$ cat config.mk
export PLATFORM = asap7
export DESIGN_NAME = alu_op_sequencer_flat
export DESIGN_NICKNAME = d
export VERILOG_FILES = /design/src/rtl/alu_pkg.sv /design/src/rtl/alu_op_sequencer_if.sv /design/src/rtl/alu_seq_timeout_ctr.sv /design/src/rtl/alu_op_sequencer.sv /design/src/flat_wrapper.sv
export SDC_FILE = /design/constraint.sdc
export NUM_CORES = 1
export LEC_CHECK = 0
export ABC_AREA = 1
export BUFFER_PORTS_ARGS = -buffer_cell BUFx2_ASAP7_75t_R
export CAP_MARGIN = 20
export CORE_MARGIN = 1
export CORE_UTILIZATION = 42
export CORNER = WC
export CTS_CLUSTER_DIAMETER = 30
export DETAILED_ROUTE_END_ITERATION = 8
export PLACE_DENSITY_LB_ADDON = 0.1
export RECOVER_POWER = 25
export SLEW_MARGIN = 20
export SYNTH_ARGS = -nofsm -noshare
export SYNTH_HDL_FRONTEND = slang
export SYNTH_SLANG_ARGS = --single-unit
$ cat constraint.sdc
# times in ps, capacitances in fF
create_clock -name clk -period 1087 [get_ports clk]
set_input_delay 54.35 -clock clk [delete_from_list [all_inputs] [get_ports clk]]
set_output_delay 54.35 -clock clk [all_outputs]
set_load 3 [all_outputs]
$ cat src/rtl/alu_pkg.sv
// Shared definitions for the ALU op sequencer: opcodes, FSM state type and
// the default WAIT-phase timeout derived from the operand width.
package alu_pkg;

  localparam logic [2:0] OP_ADD = 3'b000;
  localparam logic [2:0] OP_SUB = 3'b001;
  localparam logic [2:0] OP_MUL = 3'b010;
  localparam logic [2:0] OP_DIV = 3'b011;
  localparam logic [2:0] OP_AND = 3'b100;
  localparam logic [2:0] OP_OR  = 3'b101;
  localparam logic [2:0] OP_XOR = 3'b110;
  localparam logic [2:0] OP_NOT = 3'b111;

  typedef enum logic [1:0] {
    IDLE   = 2'd0,
    SETTLE = 2'd1,
    WAIT   = 2'd2,
    RESP   = 2'd3
  } seq_state_t;

  function automatic int default_timeout(input int n);
    return 2 * n + 8;
  endfunction

  function automatic logic is_div_by_zero(input logic [2:0] op, input logic is_zero_b);
    return (op == OP_DIV) && is_zero_b;
  endfunction

endpackage

$ cat src/rtl/alu_op_sequencer_if.sv
// Bundle of the command, ALU and response ports of the ALU op sequencer.
// Handshakes: a transfer happens on a rising clk edge where valid && ready;
// the sender holds valid and payload stable until then, ready may toggle freely.
interface alu_op_sequencer_if #(
  parameter int N = 4
);
  logic           cmd_valid;
  logic           cmd_ready;
  logic [2:0]     cmd_op;
  logic [N-1:0]   cmd_a;
  logic [N-1:0]   cmd_b;

  logic [2:0]     alu_op;
  logic [N-1:0]   alu_a;
  logic [N-1:0]   alu_b;
  logic [2*N-1:0] alu_result;
  logic           alu_valid;

  logic           rsp_valid;
  logic           rsp_ready;
  logic [2*N-1:0] rsp_data;
  logic [2:0]     rsp_op;
  logic           rsp_timeout;
  logic           rsp_err;

  // Sequencer side.
  modport slave (
    input  cmd_valid, cmd_op, cmd_a, cmd_b,
    output cmd_ready,
    output alu_op, alu_a, alu_b,
    input  alu_result, alu_valid,
    output rsp_valid, rsp_data, rsp_op, rsp_timeout, rsp_err,
    input  rsp_ready
  );

  // Command source / ALU / response consumer side.
  modport master (
    output cmd_valid, cmd_op, cmd_a, cmd_b,
    input  cmd_ready,
    input  alu_op, alu_a, alu_b,
    output alu_result, alu_valid,
    input  rsp_valid, rsp_data, rsp_op, rsp_timeout, rsp_err,
    output rsp_ready
  );

endinterface

$ cat src/rtl/alu_seq_timeout_ctr.sv
// Clearable up-counter bounding the WAIT phase; tc flags the last allowed
// cycle (count == TIMEOUT-1) and the counter stops there.
module alu_seq_timeout_ctr #(
  parameter int TIMEOUT = 16,
  localparam int W = $clog2(TIMEOUT + 1)
) (
  input  logic clk,
  input  logic rst,
  input  logic clear,
  input  logic en,
  output logic tc
);

  logic [W-1:0] count;

  always_ff @(posedge clk or posedge rst) begin
    if (rst) begin
      count <= '0;
    end else if (clear) begin
      count <= '0;
    end else if (en && !tc) begin
      count <= count + W'(1);
    end
  end

  assign tc = (count == W'(TIMEOUT - 1));

endmodule

$ cat src/rtl/alu_op_sequencer.sv
// Drives one command at a time into the ALU and returns result/timeout/error.
// Optional statistics counters are enabled with ALU_SEQ_STATS_EN.
module alu_op_sequencer
  import alu_pkg::*;
#(
  parameter int N       = 4,
  parameter int TIMEOUT = default_timeout(N)
) (
  input  logic                clk,
  input  logic                rst,
  alu_op_sequencer_if.slave   bus,
  output seq_state_t          state
`ifdef ALU_SEQ_STATS_EN
  ,
  output logic [15:0]         stat_done,
  output logic [15:0]         stat_fault
`endif
);

  logic           cmd_ready_q;
  logic [2:0]     alu_op_q;
  logic [N-1:0]   alu_a_q;
  logic [N-1:0]   alu_b_q;
  logic           rsp_valid_q;
  logic [2*N-1:0] rsp_data_q;
  logic [2:0]     rsp_op_q;
  logic           rsp_timeout_q;
  logic           rsp_err_q;
  logic           tmo_tc;
  logic           tmo_clear;
  logic           tmo_en;
  logic           div_zero;

  assign div_zero  = is_div_by_zero(bus.cmd_op, bus.cmd_b == '0);
  assign tmo_clear = (state == SETTLE);
  assign tmo_en    = (state == WAIT) && !bus.alu_valid;

  alu_seq_timeout_ctr #(
    .TIMEOUT (TIMEOUT)
  ) u_timeout_ctr (
    .clk   (clk),
    .rst   (rst),
    .clear (tmo_clear),
    .en    (tmo_en),
    .tc    (tmo_tc)
  );

  always_ff @(posedge clk or posedge rst) begin
    if (rst) begin
      state         <= IDLE;
      cmd_ready_q   <= 1'b0;
      alu_op_q      <= '0;
      alu_a_q       <= '0;
      alu_b_q       <= '0;
      rsp_valid_q   <= 1'b0;
      rsp_data_q    <= '0;
      rsp_op_q      <= '0;
      rsp_timeout_q <= 1'b0;
      rsp_err_q     <= 1'b0;
    end else begin
      case (state)
        IDLE: begin
          if (bus.cmd_valid && cmd_ready_q) begin
            cmd_ready_q <= 1'b0;
            rsp_op_q    <= bus.cmd_op;
            if (div_zero) begin
              // Rejected before reaching the ALU, so its inputs keep the previous command.
              rsp_valid_q   <= 1'b1;
              rsp_data_q    <= '0;
              rsp_timeout_q <= 1'b0;
              rsp_err_q     <= 1'b1;
              state         <= RESP;
            end else begin
              alu_op_q <= bus.cmd_op;
              alu_a_q  <= bus.cmd_a;
              alu_b_q  <= bus.cmd_b;
              state    <= SETTLE;
            end
          end else begin
            cmd_ready_q <= 1'b1;
          end
        end
        SETTLE: begin
          // alu_valid here still reflects the previous operation.
          state <= WAIT;
        end
        WAIT: begin
          if (bus.alu_valid) begin
            rsp_valid_q   <= 1'b1;
            rsp_data_q    <= bus.alu_result;
            rsp_timeout_q <= 1'b0;
            rsp_err_q     <= 1'b0;
            state         <= RESP;
          end else if (tmo_tc) begin
            rsp_valid_q   <= 1'b1;
            rsp_data_q    <= '0;
            rsp_timeout_q <= 1'b1;
            rsp_err_q     <= 1'b0;
            state         <= RESP;
          end
        end
        RESP: begin
          if (bus.rsp_ready) begin
            rsp_valid_q <= 1'b0;
            cmd_ready_q <= 1'b1;
            state       <= IDLE;
          end
        end
        default: state <= IDLE;
      endcase
    end
  end

  assign bus.cmd_ready   = cmd_ready_q;
  assign bus.alu_op      = alu_op_q;
  assign bus.alu_a       = alu_a_q;
  assign bus.alu_b       = alu_b_q;
  assign bus.rsp_valid   = rsp_valid_q;
  assign bus.rsp_data    = rsp_data_q;
  assign bus.rsp_op      = rsp_op_q;
  assign bus.rsp_timeout = rsp_timeout_q;
  assign bus.rsp_err     = rsp_err_q;

`ifdef ALU_SEQ_STATS_EN
  logic rsp_fire;
  assign rsp_fire = rsp_valid_q && bus.rsp_ready;

  always_ff @(posedge clk or posedge rst) begin
    if (rst) begin
      stat_done  <= '0;
      stat_fault <= '0;
    end else if (rsp_fire) begin
      if (rsp_timeout_q || rsp_err_q) begin
        if (stat_fault != 16'hFFFF) stat_fault <= stat_fault + 16'd1;
      end else begin
        if (stat_done != 16'hFFFF) stat_done <= stat_done + 16'd1;
      end
    end
  end
`endif

endmodule

$ cat src/flat_wrapper.sv
// flat-port wrapper written by rule: the top's interface ports become plain ports
module alu_op_sequencer_flat import alu_pkg::*;
#(
  parameter int N       = 4,
  parameter int TIMEOUT = default_timeout(N)
)
  (clk, rst, state, bus_cmd_valid, bus_cmd_op, bus_cmd_a, bus_cmd_b, bus_cmd_ready, bus_alu_op, bus_alu_a, bus_alu_b, bus_alu_result, bus_alu_valid, bus_rsp_valid, bus_rsp_data, bus_rsp_op, bus_rsp_timeout, bus_rsp_err, bus_rsp_ready);
  alu_op_sequencer_if #(.N(N)) bus_i ();
  input  logic clk;
  input  logic rst;
  output seq_state_t state;
  input wire logic [$bits(bus_i.cmd_valid)-1:0] bus_cmd_valid;
  input wire logic [$bits(bus_i.cmd_op)-1:0] bus_cmd_op;
  input wire logic [$bits(bus_i.cmd_a)-1:0] bus_cmd_a;
  input wire logic [$bits(bus_i.cmd_b)-1:0] bus_cmd_b;
  output wire logic [$bits(bus_i.cmd_ready)-1:0] bus_cmd_ready;
  output wire logic [$bits(bus_i.alu_op)-1:0] bus_alu_op;
  output wire logic [$bits(bus_i.alu_a)-1:0] bus_alu_a;
  output wire logic [$bits(bus_i.alu_b)-1:0] bus_alu_b;
  input wire logic [$bits(bus_i.alu_result)-1:0] bus_alu_result;
  input wire logic [$bits(bus_i.alu_valid)-1:0] bus_alu_valid;
  output wire logic [$bits(bus_i.rsp_valid)-1:0] bus_rsp_valid;
  output wire logic [$bits(bus_i.rsp_data)-1:0] bus_rsp_data;
  output wire logic [$bits(bus_i.rsp_op)-1:0] bus_rsp_op;
  output wire logic [$bits(bus_i.rsp_timeout)-1:0] bus_rsp_timeout;
  output wire logic [$bits(bus_i.rsp_err)-1:0] bus_rsp_err;
  input wire logic [$bits(bus_i.rsp_ready)-1:0] bus_rsp_ready;
  assign bus_i.cmd_valid = bus_cmd_valid;
  assign bus_i.cmd_op = bus_cmd_op;
  assign bus_i.cmd_a = bus_cmd_a;
  assign bus_i.cmd_b = bus_cmd_b;
  assign bus_cmd_ready = bus_i.cmd_ready;
  assign bus_alu_op = bus_i.alu_op;
  assign bus_alu_a = bus_i.alu_a;
  assign bus_alu_b = bus_i.alu_b;
  assign bus_i.alu_result = bus_alu_result;
  assign bus_i.alu_valid = bus_alu_valid;
  assign bus_rsp_valid = bus_i.rsp_valid;
  assign bus_rsp_data = bus_i.rsp_data;
  assign bus_rsp_op = bus_i.rsp_op;
  assign bus_rsp_timeout = bus_i.rsp_timeout;
  assign bus_rsp_err = bus_i.rsp_err;
  assign bus_i.rsp_ready = bus_rsp_ready;
  alu_op_sequencer #(.N(N), .TIMEOUT(TIMEOUT)) u_core (.clk(clk), .rst(rst), .bus(bus_i), .state(state));
endmodule
; Yosys cells after proc, flatten, opt, wreduce, memory -nomap -nowiden
; Index checks and enable logic that the tools add are counted.
[totals]
out_inout_bits = 28
elab_cells = 69
reg_bits = 33
input_bits = 24
[classes]
reduce_logical = 18
n_addsub = 1
bitwise_logic = 1
muxes = 29
eq_ne = 9
[op_table]
columns = cell, n
row1 = $mux W8, 4
row2 = $pmux W8 S2, 1
row3 = $mux W1, 12
row4 = $mux W2, 5
row5 = $mux W5, 2
row6 = $pmux W2 S4, 1
row7 = $pmux W1 S2, 3
row8 = $reduce_and A3 Y1, 2
row9 = $reduce_bool A2 Y1, 3
row10 = $add A5 B1 Y5 const B, 1
row11 = $eq A5 B4 Y1 const B, 1
row12 = $reduce_and A5 Y1, 1
row13 = $eq A2 B2 Y1 const B, 2
row14 = $logic_and A1 B1 Y1, 4
row15 = $logic_not A4 Y1, 1
row16 = $ne A2 B1 Y1 const B, 2
row17 = $reduce_and A2 Y1, 2
row18 = $reduce_and A4 Y1, 1
row19 = $eq A3 B2 Y1 const B, 1
row20 = $ne A3 B3 Y1 const B, 1
row21 = $pmux W1 S3, 1
row22 = $reduce_bool A3 Y1, 1
row23 = $eq A2 B1 Y1 const B, 1
row24 = $logic_not A1 Y1, 2
row25 = 3 further kinds, 3

; Logic depth before layout (Yosys ltp)
; Gate-level depths: netlist of the first run.
[depth]
ltp_word = 5
depth_mapped = 8
ltp_nobuf = 7

; By module
; A second synthesis of the first run with hierarchy kept.
[unflattened]
cells_unflattened = 205
hier_area_um2 = 27.512
[modules_own_cells]
columns = module, area_each_um2, instances, seq_area_each_um2, cells_each
row1 = alu_op_sequencer, 22.264, 1, 10.614, 164
row2 = alu_seq_timeout_ctr, 5.249, 1, 1.895, 41

; Worst setup path after synthesis of the first run
; Ideal clock, no wire load.
[synth_timing]
path_type = flip-flop to flip-flop
startpoint = register u_core.state[1]
endpoint = register u_core.rsp_valid_q (netlist: u_core.bus.rsp_valid)
path_stages_with_launch = 7
path_slack_ps = 722.6
t_arrival_ps = 328.2
setup_time_ps = 36.2
synth_period_minus_slack_ps = 364.4
cell_sequence = DFFASRHQNx1 > NAND2x1 > AO21x1 > NAND2x2 > NOR2x2 > INVx3 > NAND2x1
[synth_between]
elab_chain_len = 3
elab_cells_between_ends = 10
[synth_lines]
columns = item, line
row1 = from (decl), alu_op_sequencer.sv:12  ; output seq_state_t state
row2 = from (signal assigned), alu_op_sequencer.sv:50  ; state <= IDLE;
row3 = from (signal assigned), alu_op_sequencer.sv:72  ; state <= RESP;
row4 = from (signal assigned), alu_op_sequencer.sv:77  ; state <= SETTLE;
row5 = $eq A2 B2 Y1 / $logic_not A2 Y1 (equally long branches), alu_op_sequencer.sv:61  ; case (state)
row6 = "$ne A3 B3 Y1 (no source line), or another cell as far along", --
row7 = $reduce_and A5 Y1 (no source line), --
row8 = to (signal assigned), alu_op_sequencer.sv:55  ; rsp_valid_q <= 1'b0;
row9 = to (signal assigned), alu_op_sequencer.sv:68  ; rsp_valid_q <= 1'b1;
row10 = to (signal assigned), alu_op_sequencer.sv:89  ; rsp_valid_q <= 1'b1;
row11 = to (decl), alu_op_sequencer.sv:24  ; logic rsp_valid_q;
; Parallel ways exist; a longest one is shown, timed or not.
; A chain may end at the register's enable or synchronous reset.

; Worst setup path after layout of the first run
[layout_timing]
startpoint = register u_core.state[0]
endpoint = register u_core.alu_a_q[2] (netlist: u_core.bus.alu_a[2])
[layout_between]
elab_chain_len = 2
[layout_lines]
columns = item, line
row1 = $logic_not A2 Y1, alu_op_sequencer.sv:61
row2 = $reduce_and A3 Y1 (no source line), --
row3 = to (signal assigned), alu_op_sequencer.sv:75  ; alu_a_q <= bus.cmd_a;
row4 = to (decl), alu_op_sequencer.sv:22  ; logic [N-1:0] alu_a_q;
; No other way between the ends.

==> impl_metrics.yaml, run 1 <==
final_layout:
  nFillCells: 334
  diodes: 0
  finalNonFillerCells: 320
  nets: 289
  syn2layout_area_growth_pct: 29.9
  drive_above_1_share_pct: 31.2
sta:
  setup_viol: 0
  post-route-min-period_ps: 493
  clock.fmax_mhz: 2030
  finalCritPeriodShare_pct: 45.4
  maxSlewViolCount: 34
  finalHoldViolations: 0
  relSlewSlack_pct: -32.8
  tightest_slew_ps: 425
  rsz0062_at_grt: "no"
  tns_ps: 0
  clock_skew_ps: 7.28
  timing.hold.ws_ps: 5.31
power_and_ir_drop:
  p_per_area_nw_per_um2: 4560
  cellLeakagePower_nw: 277
  p_total_mw: 0.144
  seq_power_share_pct: 38.7
  switchingPower_mw: 0.0615
  ir_worst_vdd_v: 0.000918
  switching_share_pct: 42.6
  share_comb_of_total_power_pct: 50.1
  p_clk_share_pct: 11.2
  p_int_mw: 0.0826
logic_synthesis:
  synth_area_leaders: "DFFASRHQNx1 (51%), INVx1 (7.2%), NAND2x1 (7.2%), OAI21x1 (5.7%), AOI21x1 (4.3%)"
  synth-seq-cells: 33
  yosysSeqAreaShare_pct: 51.3
  post-synth-top-area-cell: "DFFASRHQNx1"
  synth_area_per_cell_um2: 0.141
  synth_area_um2: 24.4
  synth_top_area_share_pct: 51.3
  synthDistinctLibCells: 26
  syn_inst: 173
  ys_warn_count: 1
critical_path:
  r2r_start: "u_core.state[0]$_DFFE_PP0P_"
  crit_arrival_ps: 543
  crit_family: "simple AND/OR/NAND/NOR gates"
  reg2reg_slack_ps: 594
  crit_buf_inv: 1
  cpMostUsedCell: "NAND2x1"
  r2r-end: "u_core.bus.alu_a[2]$_DFFE_PP0P_"
  crit_slowest_cell: "DFFASRHQNx1"
  crit_type: "flip-flop to flip-flop"
  path_cells: "NAND2x1, INVx1, AND3x1, NAND2x1, AO21x2"
  endpoint_kind: "flip-flop"
  critPathMaxFanout: 11
  cpPeakStageDelay_ps: 178
  start_kind: "flip-flop"
  reg2regPathDepth: 5
  crit_cells: 5
  required_ps: 1137
floorplanning:
  die_area_um2: 92.5
  rows: 27
  start_util_pct: 44.2
  io-pin-count: 52
  die_h_um: 9.62
  core-area_um2: 55.1
  die_w_um: 9.62
global_route:
  grt.busiest_layer: "M2"
  overflow: 0
  grt_pass1_wl_um: 709
  grtUsageTotal_pct: 6.20
  grt_max_degree: 34
  grt_pass1_vias: 1632
  use_m4_pct: 3.15
  use_m2_pct: 12.7
  use_m3_pct: 11.6
routing:
  vias: 1661
  ant_nets: 0
  wl_per_cell_um: 1.35
  firstDrtPassIters: 4
  routed_wirelength_um: 433
  drc: 0
  viasPerCell: 5.19
  drtIter0Drc: 29
clock_network:
  cts.sinks: 33
  cts_buffers: 5
  cts_max_level: 2
  tritoncts: "done"
  cts_buffer_depth: 2
  root_buffer: "BUFx2"
  clk_transition_reported_paths_ps: 46
  clkLatencyLatePin_ps: 75
  cts_resized: 0
worst_hold_path:
  min_from: "bus_alu_result[2]"
  min_path_type: "primary input to flip-flop"
  whs_endpoint: "u_core.bus.rsp_data[2]$_DFFE_PP0P_"
  min_path_cells: 3
placement:
  hpwl_um: 341
  gp_congestion: 0.533
  io_buffers: 51
  dp.cells: 305
status:
  violations: "slew limit"
  outcome: "finished, violations left"
job:
  maxCapViolations: 0
==> power by group through the flow <==
| stage | sequential (mW) | clock [mW] | combinational (mW) |
|---|---|---|---|
| 2_1_floorplan | 0.0539 | 0 | 0.0593 |
| 3_3_place_gp | 0.0568 | 0 | 0.0725 |
| 3_5_place_dp | 0.0569 | 0 | 0.0728 |
| 4_1_cts | 0.0561 | 0.0166 | 0.0732 |
| 5_1_grt | 0.0569 | 0.0175 | 0.0764 |
| 6_report | 0.0559 | 0.0161 | 0.0724 |
==> area by class of cell <==
type / count / area (um^2) / share of cell area (%)
inverter: 45 / 2.20 / 6.96
clock inverter: 1 / 0.0729 / 0.230
timing repair buffer: 58 / 4.23 / 13.4
clock buffer: 7 / 0.612 / 1.94
tie: 33 / 1.44 / 4.56
multi-input combinational: 89 / 9.00 / 28.4
tap: 54 / 1.57 / 4.98
sequential: 33 / 12.5 / 39.5
==> through the flow <==
stage	cell area, um^2	worst slack, ps	util (%)
after floorplan	25.8	723	-
after global placement	30.5	603	55.3
after detailed placement	30.5	600	55.3
after CTS	31.4	596	56.9
after global routing	31.6	573	57.4
final	31.6	594	57.4
==> synth_stat cells <==
cell type,n
AOI21x1,9
INVx2,2
AO21x2,1
DFFASRHQNx1,33
NOR2x2,1
AND2x2,4
NAND2x1,20
NOR2x1,11
AO21x1,11
NOR3x2,1
OA21x2,3
BUFx3,1
AND3x1,11
BUFx2,2
INVx3,2
BUFx12f,1
AOI22x1,1
BUFx4f,1
NAND3x1,1
INVx11,1
TIEHIx1,1
AO221x1,1
NAND2x2,1
OA211x2,1
INVx1,40
OAI21x1,12
==> cells by family after synthesis <==
kind of cell	Yosys count	synth area share, %
AND/OR/NAND/NOR	50	19.6
other	1	0.180
AO/OA/AOI/OAI	39	17.4
flip-flops	33	51.3
buffers and inverters	50	11.5
==> worst max-delay path by stage <==
stage                                  endpoint                   startpoint  slack (ps)
2_1_floorplan  u_core.bus.rsp_valid$_DFFE_PP0P_  u_core.state[1]$_DFFE_PP0P_         723
3_3_place_gp    u_core.bus.alu_a[2]$_DFFE_PP0P_  u_core.state[0]$_DFFE_PP0P_         603
3_5_place_dp    u_core.bus.alu_a[2]$_DFFE_PP0P_  u_core.state[0]$_DFFE_PP0P_         600
4_1_cts         u_core.bus.alu_a[2]$_DFFE_PP0P_  u_core.state[0]$_DFFE_PP0P_         596
5_1_grt         u_core.bus.alu_a[2]$_DFFE_PP0P_  u_core.state[0]$_DFFE_PP0P_         573
6_report        u_core.bus.alu_a[2]$_DFFE_PP0P_  u_core.state[0]$_DFFE_PP0P_         594
==> placed cells by master, fill, tap and decap left out, types with 2 or more instances in the layout <==
cell type	synthesis	routed
TIEHIx1	1	33
INVx1	40	40
AOI21x1	9	9
INVx2	2	2
NAND2x1	20	20
BUFx2	2	64
NOR2x1	11	11
AO21x1	11	11
AND2x2	4	4
DFFASRHQNx1	33	33
AND3x1	11	11
INVx3	2	3
OAI21x1	12	12
OA21x2	3	3
==> what timing repair did <==
action                    4_1_cts  5_1_grt
hold endpoints to repair        3        4
hold buffers                    3        4
setup buffers                   0        0
==> routing by layer <==
metal	vias up	wire, um	part of all wire [%]
M6	0	0	0
M5	0	31	7.2
M1	673	-	-
M4	31	41	9.5
M2	870	161	37
M3	87	198	46
M7	-	0	0
==> registers in the layout, summed over array words and instances, names as in the netlist <==
name and count:
u_core.bus.cmd_ready 1, u_core.bus.rsp_data 8, u_core.bus.rsp_op 3, u_core.bus.rsp_err 1, u_core.u_timeout_ctr.count 5, u_core.bus.rsp_valid 1
u_core.state 2, u_core.bus.alu_a 4, u_core.bus.alu_b 4, u_core.bus.alu_op 3, u_core.bus.rsp_timeout 1
==> worst min-delay path: cells and delay by family <==
kind	cells	cell delay, ps
buffers and inverters	1	24
AND/OR/NAND/NOR	1	18
AO/OA/AOI/OAI	1	13
(Power assumes the default switching activity.)
==> run 2: changes to the inputs <==
--- a/config.mk
+++ b/config.mk
@@ -5,7 +5,7 @@
 export SDC_FILE = /design/constraint.sdc
 export NUM_CORES = 1
 export LEC_CHECK = 0
-export ABC_AREA = 1
+export ABC_AREA = 0
 export BUFFER_PORTS_ARGS = -buffer_cell BUFx2_ASAP7_75t_R
 export CAP_MARGIN = 20
 export CORE_MARGIN = 1
==> constraint.sdc (replaced) <==
# times in ps, capacitances in fF
create_clock -name clk -period 450 [get_ports clk]
set_input_delay 22.5 -clock clk [delete_from_list [all_inputs] [get_ports clk]]
set_output_delay 22.5 -clock clk [all_outputs]
set_load 3 [all_outputs]
==> run 2 against run 1 <==
  * The flow still finishes with violations (slew limit)
  * Combinational power rose to 2.7 times the previous value
  * Cell count up 9.1%
  * Fmax up 20%
  * Highest routed layer unchanged
  * Worst hold slack better by 0.43 ps
  * Via count up 26%
==> impl_metrics.yaml, run 2 <==
critical_path:
  cpPeakStageDelay_ps: 138
  required_ps: 522
  crit_buf_inv: 1
  crit_type: "flip-flop to flip-flop"
  crit_family: "simple AND/OR/NAND/NOR gates"
  endpoint_kind: "flip-flop"
  start_kind: "flip-flop"
  crit_arrival_ps: 485
  critPathMaxFanout: 14
  reg2reg_slack_ps: 38
  crit_slowest_cell: "DFFASRHQNx1"
  path_cells: "BUFx2, OR3x1, OR4x1, AO21x1"
floorplanning:
  die_w_um: 9.76
  io-pin-count: 52
  rows: 28
  die_h_um: 9.76
  start_util_pct: 43.4
  core-area_um2: 58.4
  die_area_um2: 95.3
sta:
  clock.fmax_mhz: 2420
  rsz0062_at_grt: "no"
  tns_ps: 0
  post-route-min-period_ps: 412
  finalCritPeriodShare_pct: 91.7
  setup_viol: 0
  relSlewSlack_pct: -33.6
  clock_skew_ps: 7.93
  finalHoldViolations: 0
  maxSlewViolCount: 34
  setup_ws_ps: 37.5
  tightest_slew_ps: 428
routing:
  routed_wirelength_um: 529
  ant_nets: 0
  wl_per_cell_um: 1.52
  drtIter0Drc: 49
  drc: 0
  viasPerCell: 5.98
  vias: 2086
  firstDrtPassIters: 4
power_and_ir_drop:
  ir_worst_vdd_v: 0.00227
  cellLeakagePower_nw: 316
  p_per_area_nw_per_um2: 10500
  p_total_mw: 0.363
clock_network:
  clk_transition_reported_paths_ps: 44
  post-cts-setup-buffer-count: 0
  cts_max_level: 2
  tritoncts: "done"
  cts_resized: 0
  root_buffer: "BUFx2"
  cts.sinks: 33
  clkLatencyLatePin_ps: 75
  cts_buffer_depth: 2
  cts_buffers: 5
  hold_buffers: 29
logic_synthesis:
  post-synth-top-area-cell: "DFFASRHQNx1"
  async_reset_ff_share_pct: 100
  synth_top_area_share_pct: 49.4
  synth-seq-cells: 33
  synth_area_um2: 25.3
  yosys-top-cells-count: "DFFASRHQNx1 (33), INVx1 (33), AO21x1 (24), OA21x2 (24), AO221x1 (8)"
  syn_inst: 177
  ys.flop_type: "DFFASRHQNx1"
  yosysSeqAreaShare_pct: 49.4
  ys_warn_count: 1
  synth_area_leaders: "DFFASRHQNx1 (49%), OA21x2 (9.7%), AO21x1 (8.3%), INVx1 (5.7%), AO221x1 (4.6%)"
  synth_area_per_cell_um2: 0.143
  synthDistinctLibCells: 30
final_layout:
  final_common_cell: "BUFx2"
  nets: 316
  diodes: 0
  largest_register_ffs: 8
  finalNonFillerCells: 349
  layout_common_cells: "BUFx2 (91), INVx1 (33), DFFASRHQNx1 (33), TIEHIx1 (33)"
  syn2layout_area_growth_pct: 36.3
  final_util_pct: 59.1
  drive_above_1_share_pct: 45.4
global_route:
  use_m2_pct: 15.9
  use_m4_pct: 2.66
  grt_pass1_wl_um: 886
  overflow: 0
  grtUsageTotal_pct: 7.05
  grt.busiest_layer: "M2"
  use_m3_pct: 12.9
  grt_max_degree: 34
  grt_pass1_vias: 1979
status:
  violations: "slew limit"
  outcome: "finished, violations left"
job:
  maxCapViolations: 0
placement:
  io_buffers: 51
  gp_congestion: 0.512
  dp_slack_ps: 50.6
  dp.cells: 311
  hpwl_um: 375
worst_hold_path:
  min_path_type: "primary input to flip-flop"
[run 2: layout make-up]
type	count	area, um^2
fill	339	23.9
tie	33	1.44
clock buffer	8	0.846
inverter	35	1.56
multi-input combinational	99	10.3
sequential	33	12.5
tap	56	1.63
timing repair buffer	85	6.20
[run 2: tightest hold or removal path: cells and delay by family]
| kind | cells | cell delay (ps) |
|---|---|---|
| AOI/OAI and AO/OA | 1 | 25 |
| buffers and inverters | 1 | 25 |
| and+or+nand+nor | 1 | 36 |
[run 2: metrics by stage]
| stage | hold WS [ps] | instance area [um^2] |
|---|---|---|
| final | 5.73 | 34.5 |
| after global routing | 1.42 | 34.5 |
| after CTS | 0.730 | 34.5 |
| after detailed placement | 51.2 | 31.5 |
| after global placement | 51.9 | 31.5 |
| after floorplan | 23.0 | 26.7 |
[run 2: kinds of logic (layout without fill, tap and decap cells)]
group | after synthesis | in the layout | share of synthesized area (%)
other | 1 | 33 | 0.173
AND/OR/NAND/NOR | 29 | 29 | 10.7
buffers and inverters | 44 | 128 | 9.62
flip-flops | 33 | 33 | 49.4
AO/OA/AOI/OAI | 70 | 70 | 30.1
[run 2: path summary, 6_finish.rpt]
| check | startpoint | to | cells past startpoint |
|---|---|---|---|
| max | u_core.state[1]$_DFFE_PP0P_ | u_core.u_timeout_ctr.count[2]$_DFFE_PP0P_ | 4 |
| min | bus_cmd_op[1] | u_core.bus.alu_op[1]$_DFFE_PP0P_ | 3 |
| max reg2reg | u_core.state[1]$_DFFE_PP0P_ | u_core.u_timeout_ctr.count[2]$_DFFE_PP0P_ | 4 |
| min reg2reg | u_core.bus.alu_op[2]$_DFFE_PP0P_ | u_core.bus.alu_op[2]$_DFFE_PP0P_ | 2 |
| max in group asynchronous | rst | u_core.bus.rsp_valid$_DFFE_PP0P_ | 3 |
| min in group asynchronous | rst | u_core.bus.rsp_data[0]$_DFFE_PP0P_ | 3 |
[run 2: power breakdown]
| part | leakage [nW] | switching, mW | internal (mW) |
|---|---|---|---|
| clock | 14.1 | 0.0223 | 0.0251 |
| sequential | 78.0 | 0.0142 | 0.103 |
| combinational | 223 | 0.101 | 0.0963 |
| total | 316 | 0.138 | 0.225 |
[run 2: per-layer routing]
| layer | wire length, um | part of all wire, % | vias to the layer above |
|---|---|---|---|
| M2 | 209 | 40 | 1128 |
| M4 | 43 | 8.1 | 36 |
| M5 | 34 | 6.4 | 0 |
| M7 | 0 | 0 | - |
| M1 | - | - | 801 |
| M6 | 0 | 0 | 0 |
| M3 | 242 | 46 | 121 |
==> run 3: changes to the inputs <==
--- a/config.mk
+++ b/config.mk
@@ -8,6 +8,7 @@
 export ABC_AREA = 0
 export BUFFER_PORTS_ARGS = -buffer_cell BUFx2_ASAP7_75t_R
 export CAP_MARGIN = 20
+export CORE_ASPECT_RATIO = 0.6
 export CORE_MARGIN = 1
 export CORE_UTILIZATION = 42
 export CORNER = WC
==> run 3 against run 2 <==
  * The run still ends with slew limit unresolved
  * Global-route usage about the same
  * Critical path depth did not move
  * Sequential power about the same
  * Count of clock-buffer cells in the layout shrank 1
  * Sequential cell count unchanged
  * Worst hold slack worse by 0.89 ps
  * Die area up 1.1%
  * Critical endpoint is now u_core.bus.rsp_data[0]$_DFFE_PP0P_
  * Utilization rose by 0.81 points
  * Worst setup slack improved by 3.9 ps
  * Largest cell class unchanged
  * Non-clock buffer count did not move
  * Wire length up 5.3%
==> impl_metrics.yaml, run 3 (synthesized netlist as in run 2, its figures left out) <==
routing:
  firstDrtPassIters: 4
  routed_wirelength_um: 557
  drtIter0Drc: 85
  drc: 0
  ant_nets: 0
  viasPerCell: 6.28
  wl_per_cell_um: 1.66
  vias: 2104
critical_path:
  r2r_start: "u_core.state[1]$_DFFE_PP0P_"
  reg2regPathDepth: 4
  crit_family: "flip-flops"
  r2r-end: "u_core.bus.rsp_data[0]$_DFFE_PP0P_"
  critPathMaxFanout: 16
  crit_type: "flip-flop to flip-flop"
  crit_buf_inv: 1
  required_ps: 498
  start_kind: "flip-flop"
  cpPeakStageDelay_ps: 140
  reg2reg_slack_ps: 41
  crit_arrival_ps: 456
  path_cells: "INVx2, AND3x1, AO221x1, OA21x2"
  endpoint_kind: "flip-flop"
  crit_slowest_cell: "DFFASRHQNx1"
clock_network:
  clkLatencyLatePin_ps: 76
  cts_buffer_depth: 2
  cts_resized: 0
  cts.sinks: 33
  clk_transition_reported_paths_ps: 46
  root_buffer: "BUFx2"
  cts_buffers: 5
  post-cts-setup-buffer-count: 0
  cts_max_level: 2
  tritoncts: "done"
sta:
  finalCritPeriodShare_pct: 90.8
  finalHoldViolations: 0
  setup_viol: 0
  tns_ps: 0
  clock.fmax_mhz: 2450
  rsz0062_at_grt: "no"
  clock_skew_ps: 8.03
  maxSlewViolCount: 34
  relSlewSlack_pct: -36.3
  post-route-min-period_ps: 409
  setup_ws_ps: 41.4
  tightest_slew_ps: 436
floorplanning:
  die_w_um: 12.0
  io-pin-count: 52
  start_util_pct: 44.7
  die_area_um2: 96.3
  rows: 21
  die_h_um: 8.01
  core-area_um2: 56.6
final_layout:
  syn2layout_area_growth_pct: 34.1
  largest_register_ffs: 8
  diodes: 0
  drive_above_1_share_pct: 45.4
  layout_common_cells: "BUFx2 (91), INVx1 (33), DFFASRHQNx1 (33), TIEHIx1 (33)"
  nets: 316
  final_common_cell: "BUFx2"
power_and_ir_drop:
  p_per_area_nw_per_um2: 10500
  cellLeakagePower_nw: 312
  switchingPower_mw: 0.139
  seq_power_share_pct: 33.5
  ir_worst_vdd_v: 0.00486
  p_clk_share_pct: 11.0
  share_comb_of_total_power_pct: 55.4
  p_int_mw: 0.217
  switching_share_pct: 39.0
global_route:
  grt_pass1_wl_um: 909
  use_m2_pct: 17.7
  grt_max_degree: 34
  grt.busiest_layer: "M2"
  grt_pass1_vias: 1978
  use_m3_pct: 12.1
  overflow: 0
  grtUsageTotal_pct: 7.10
  use_m4_pct: 3.00
placement:
  io_buffers: 51
  gp_congestion: 0.495
  hpwl_um: 387
  dp_slack_ps: 50.2
status:
  outcome: "finished, violations left"
  violations: "slew limit"
job:
  maxCapViolations: 0
worst_hold_path:
  min_from: "bus_cmd_op[0]"
  min_path_type: "primary input to flip-flop"
  whs_endpoint: "u_core.bus.alu_op[0]$_DFFE_PP0P_"
  min_path_cells: 3
run 3: layer usage:
metal  wire [um]  vias up
M6             0        0
M5            26        0
M3           234      151
M1             -      801
M4            65       35
M7             0        -
M2           230     1117
run 3: worst max path at each step:
stage | start | endpoint | slack, ps | cells after the start
2_1_floorplan | u_core.bus.cmd_ready$_DFFE_PP0P_ | u_core.bus.alu_a[0]$_DFFE_PP0P_ | 100 | 5
3_3_place_gp | u_core.state[1]$_DFFE_PP0P_ | u_core.bus.rsp_data[1]$_DFFE_PP0P_ | 56 | 4
3_5_place_dp | u_core.state[1]$_DFFE_PP0P_ | u_core.bus.rsp_data[5]$_DFFE_PP0P_ | 50 | 4
4_1_cts | u_core.state[1]$_DFFE_PP0P_ | u_core.bus.rsp_data[5]$_DFFE_PP0P_ | 45 | 4
5_1_grt | u_core.state[0]$_DFFE_PP0P_ | state[0] | 25 | 3
6_report | u_core.state[1]$_DFFE_PP0P_ | u_core.bus.rsp_data[0]$_DFFE_PP0P_ | 41 | 4
run 3: layout make-up:
cell class	instances	area [um^2]
clock buffer	7	0.612
clock inverter	1	0.0729
fill	341	22.7
inverter	35	1.56
multi-input combinational	99	10.3
sequential	33	12.5
tap	42	1.22
tie	33	1.44
timing repair buffer	85	6.20
run 3: what timing repair did:
item | CTS | global route
endpoints found under the hold margin | 50 | 1
hold buffers | 29 | 1
setup endpoints to repair | 0 | 0
run 3: worst register-to-register path: stages (launching register included):
cell and delay, ps:
DFFASRHQNx1 140, INVx2 33, AND3x1 106, AO221x1 72, OA21x2 32
run 3: through the flow:
| step | utilization [%] | hold WS, ps | std cells | total power, mW | area (um^2) |
|---|---|---|---|---|---|
| floorplan | - | 23.0 | 209 | 0.272 | 26.7 |
| global placement | 54.9 | 48.8 | 297 | 0.312 | 31.1 |
| detailed placement | 54.9 | 52.2 | 297 | 0.313 | 31.1 |
| CTS | 59.8 | 1.92 | 334 | 0.357 | 33.9 |
| global route | 59.9 | 1.46 | 335 | 0.370 | 33.9 |
| finish | 59.9 | 4.84 | 335 | 0.356 | 33.9 |
run 3: power by group through the flow:
stage / clock (mW) / sequential [mW] / combinational, mW
2_1_floorplan: 0 / 0.115 / 0.156
3_3_place_gp: 0 / 0.120 / 0.192
3_5_place_dp: 0 / 0.121 / 0.193
4_1_cts: 0.0403 / 0.119 / 0.198
5_1_grt: 0.0422 / 0.120 / 0.207
6_report: 0.0392 / 0.119 / 0.197
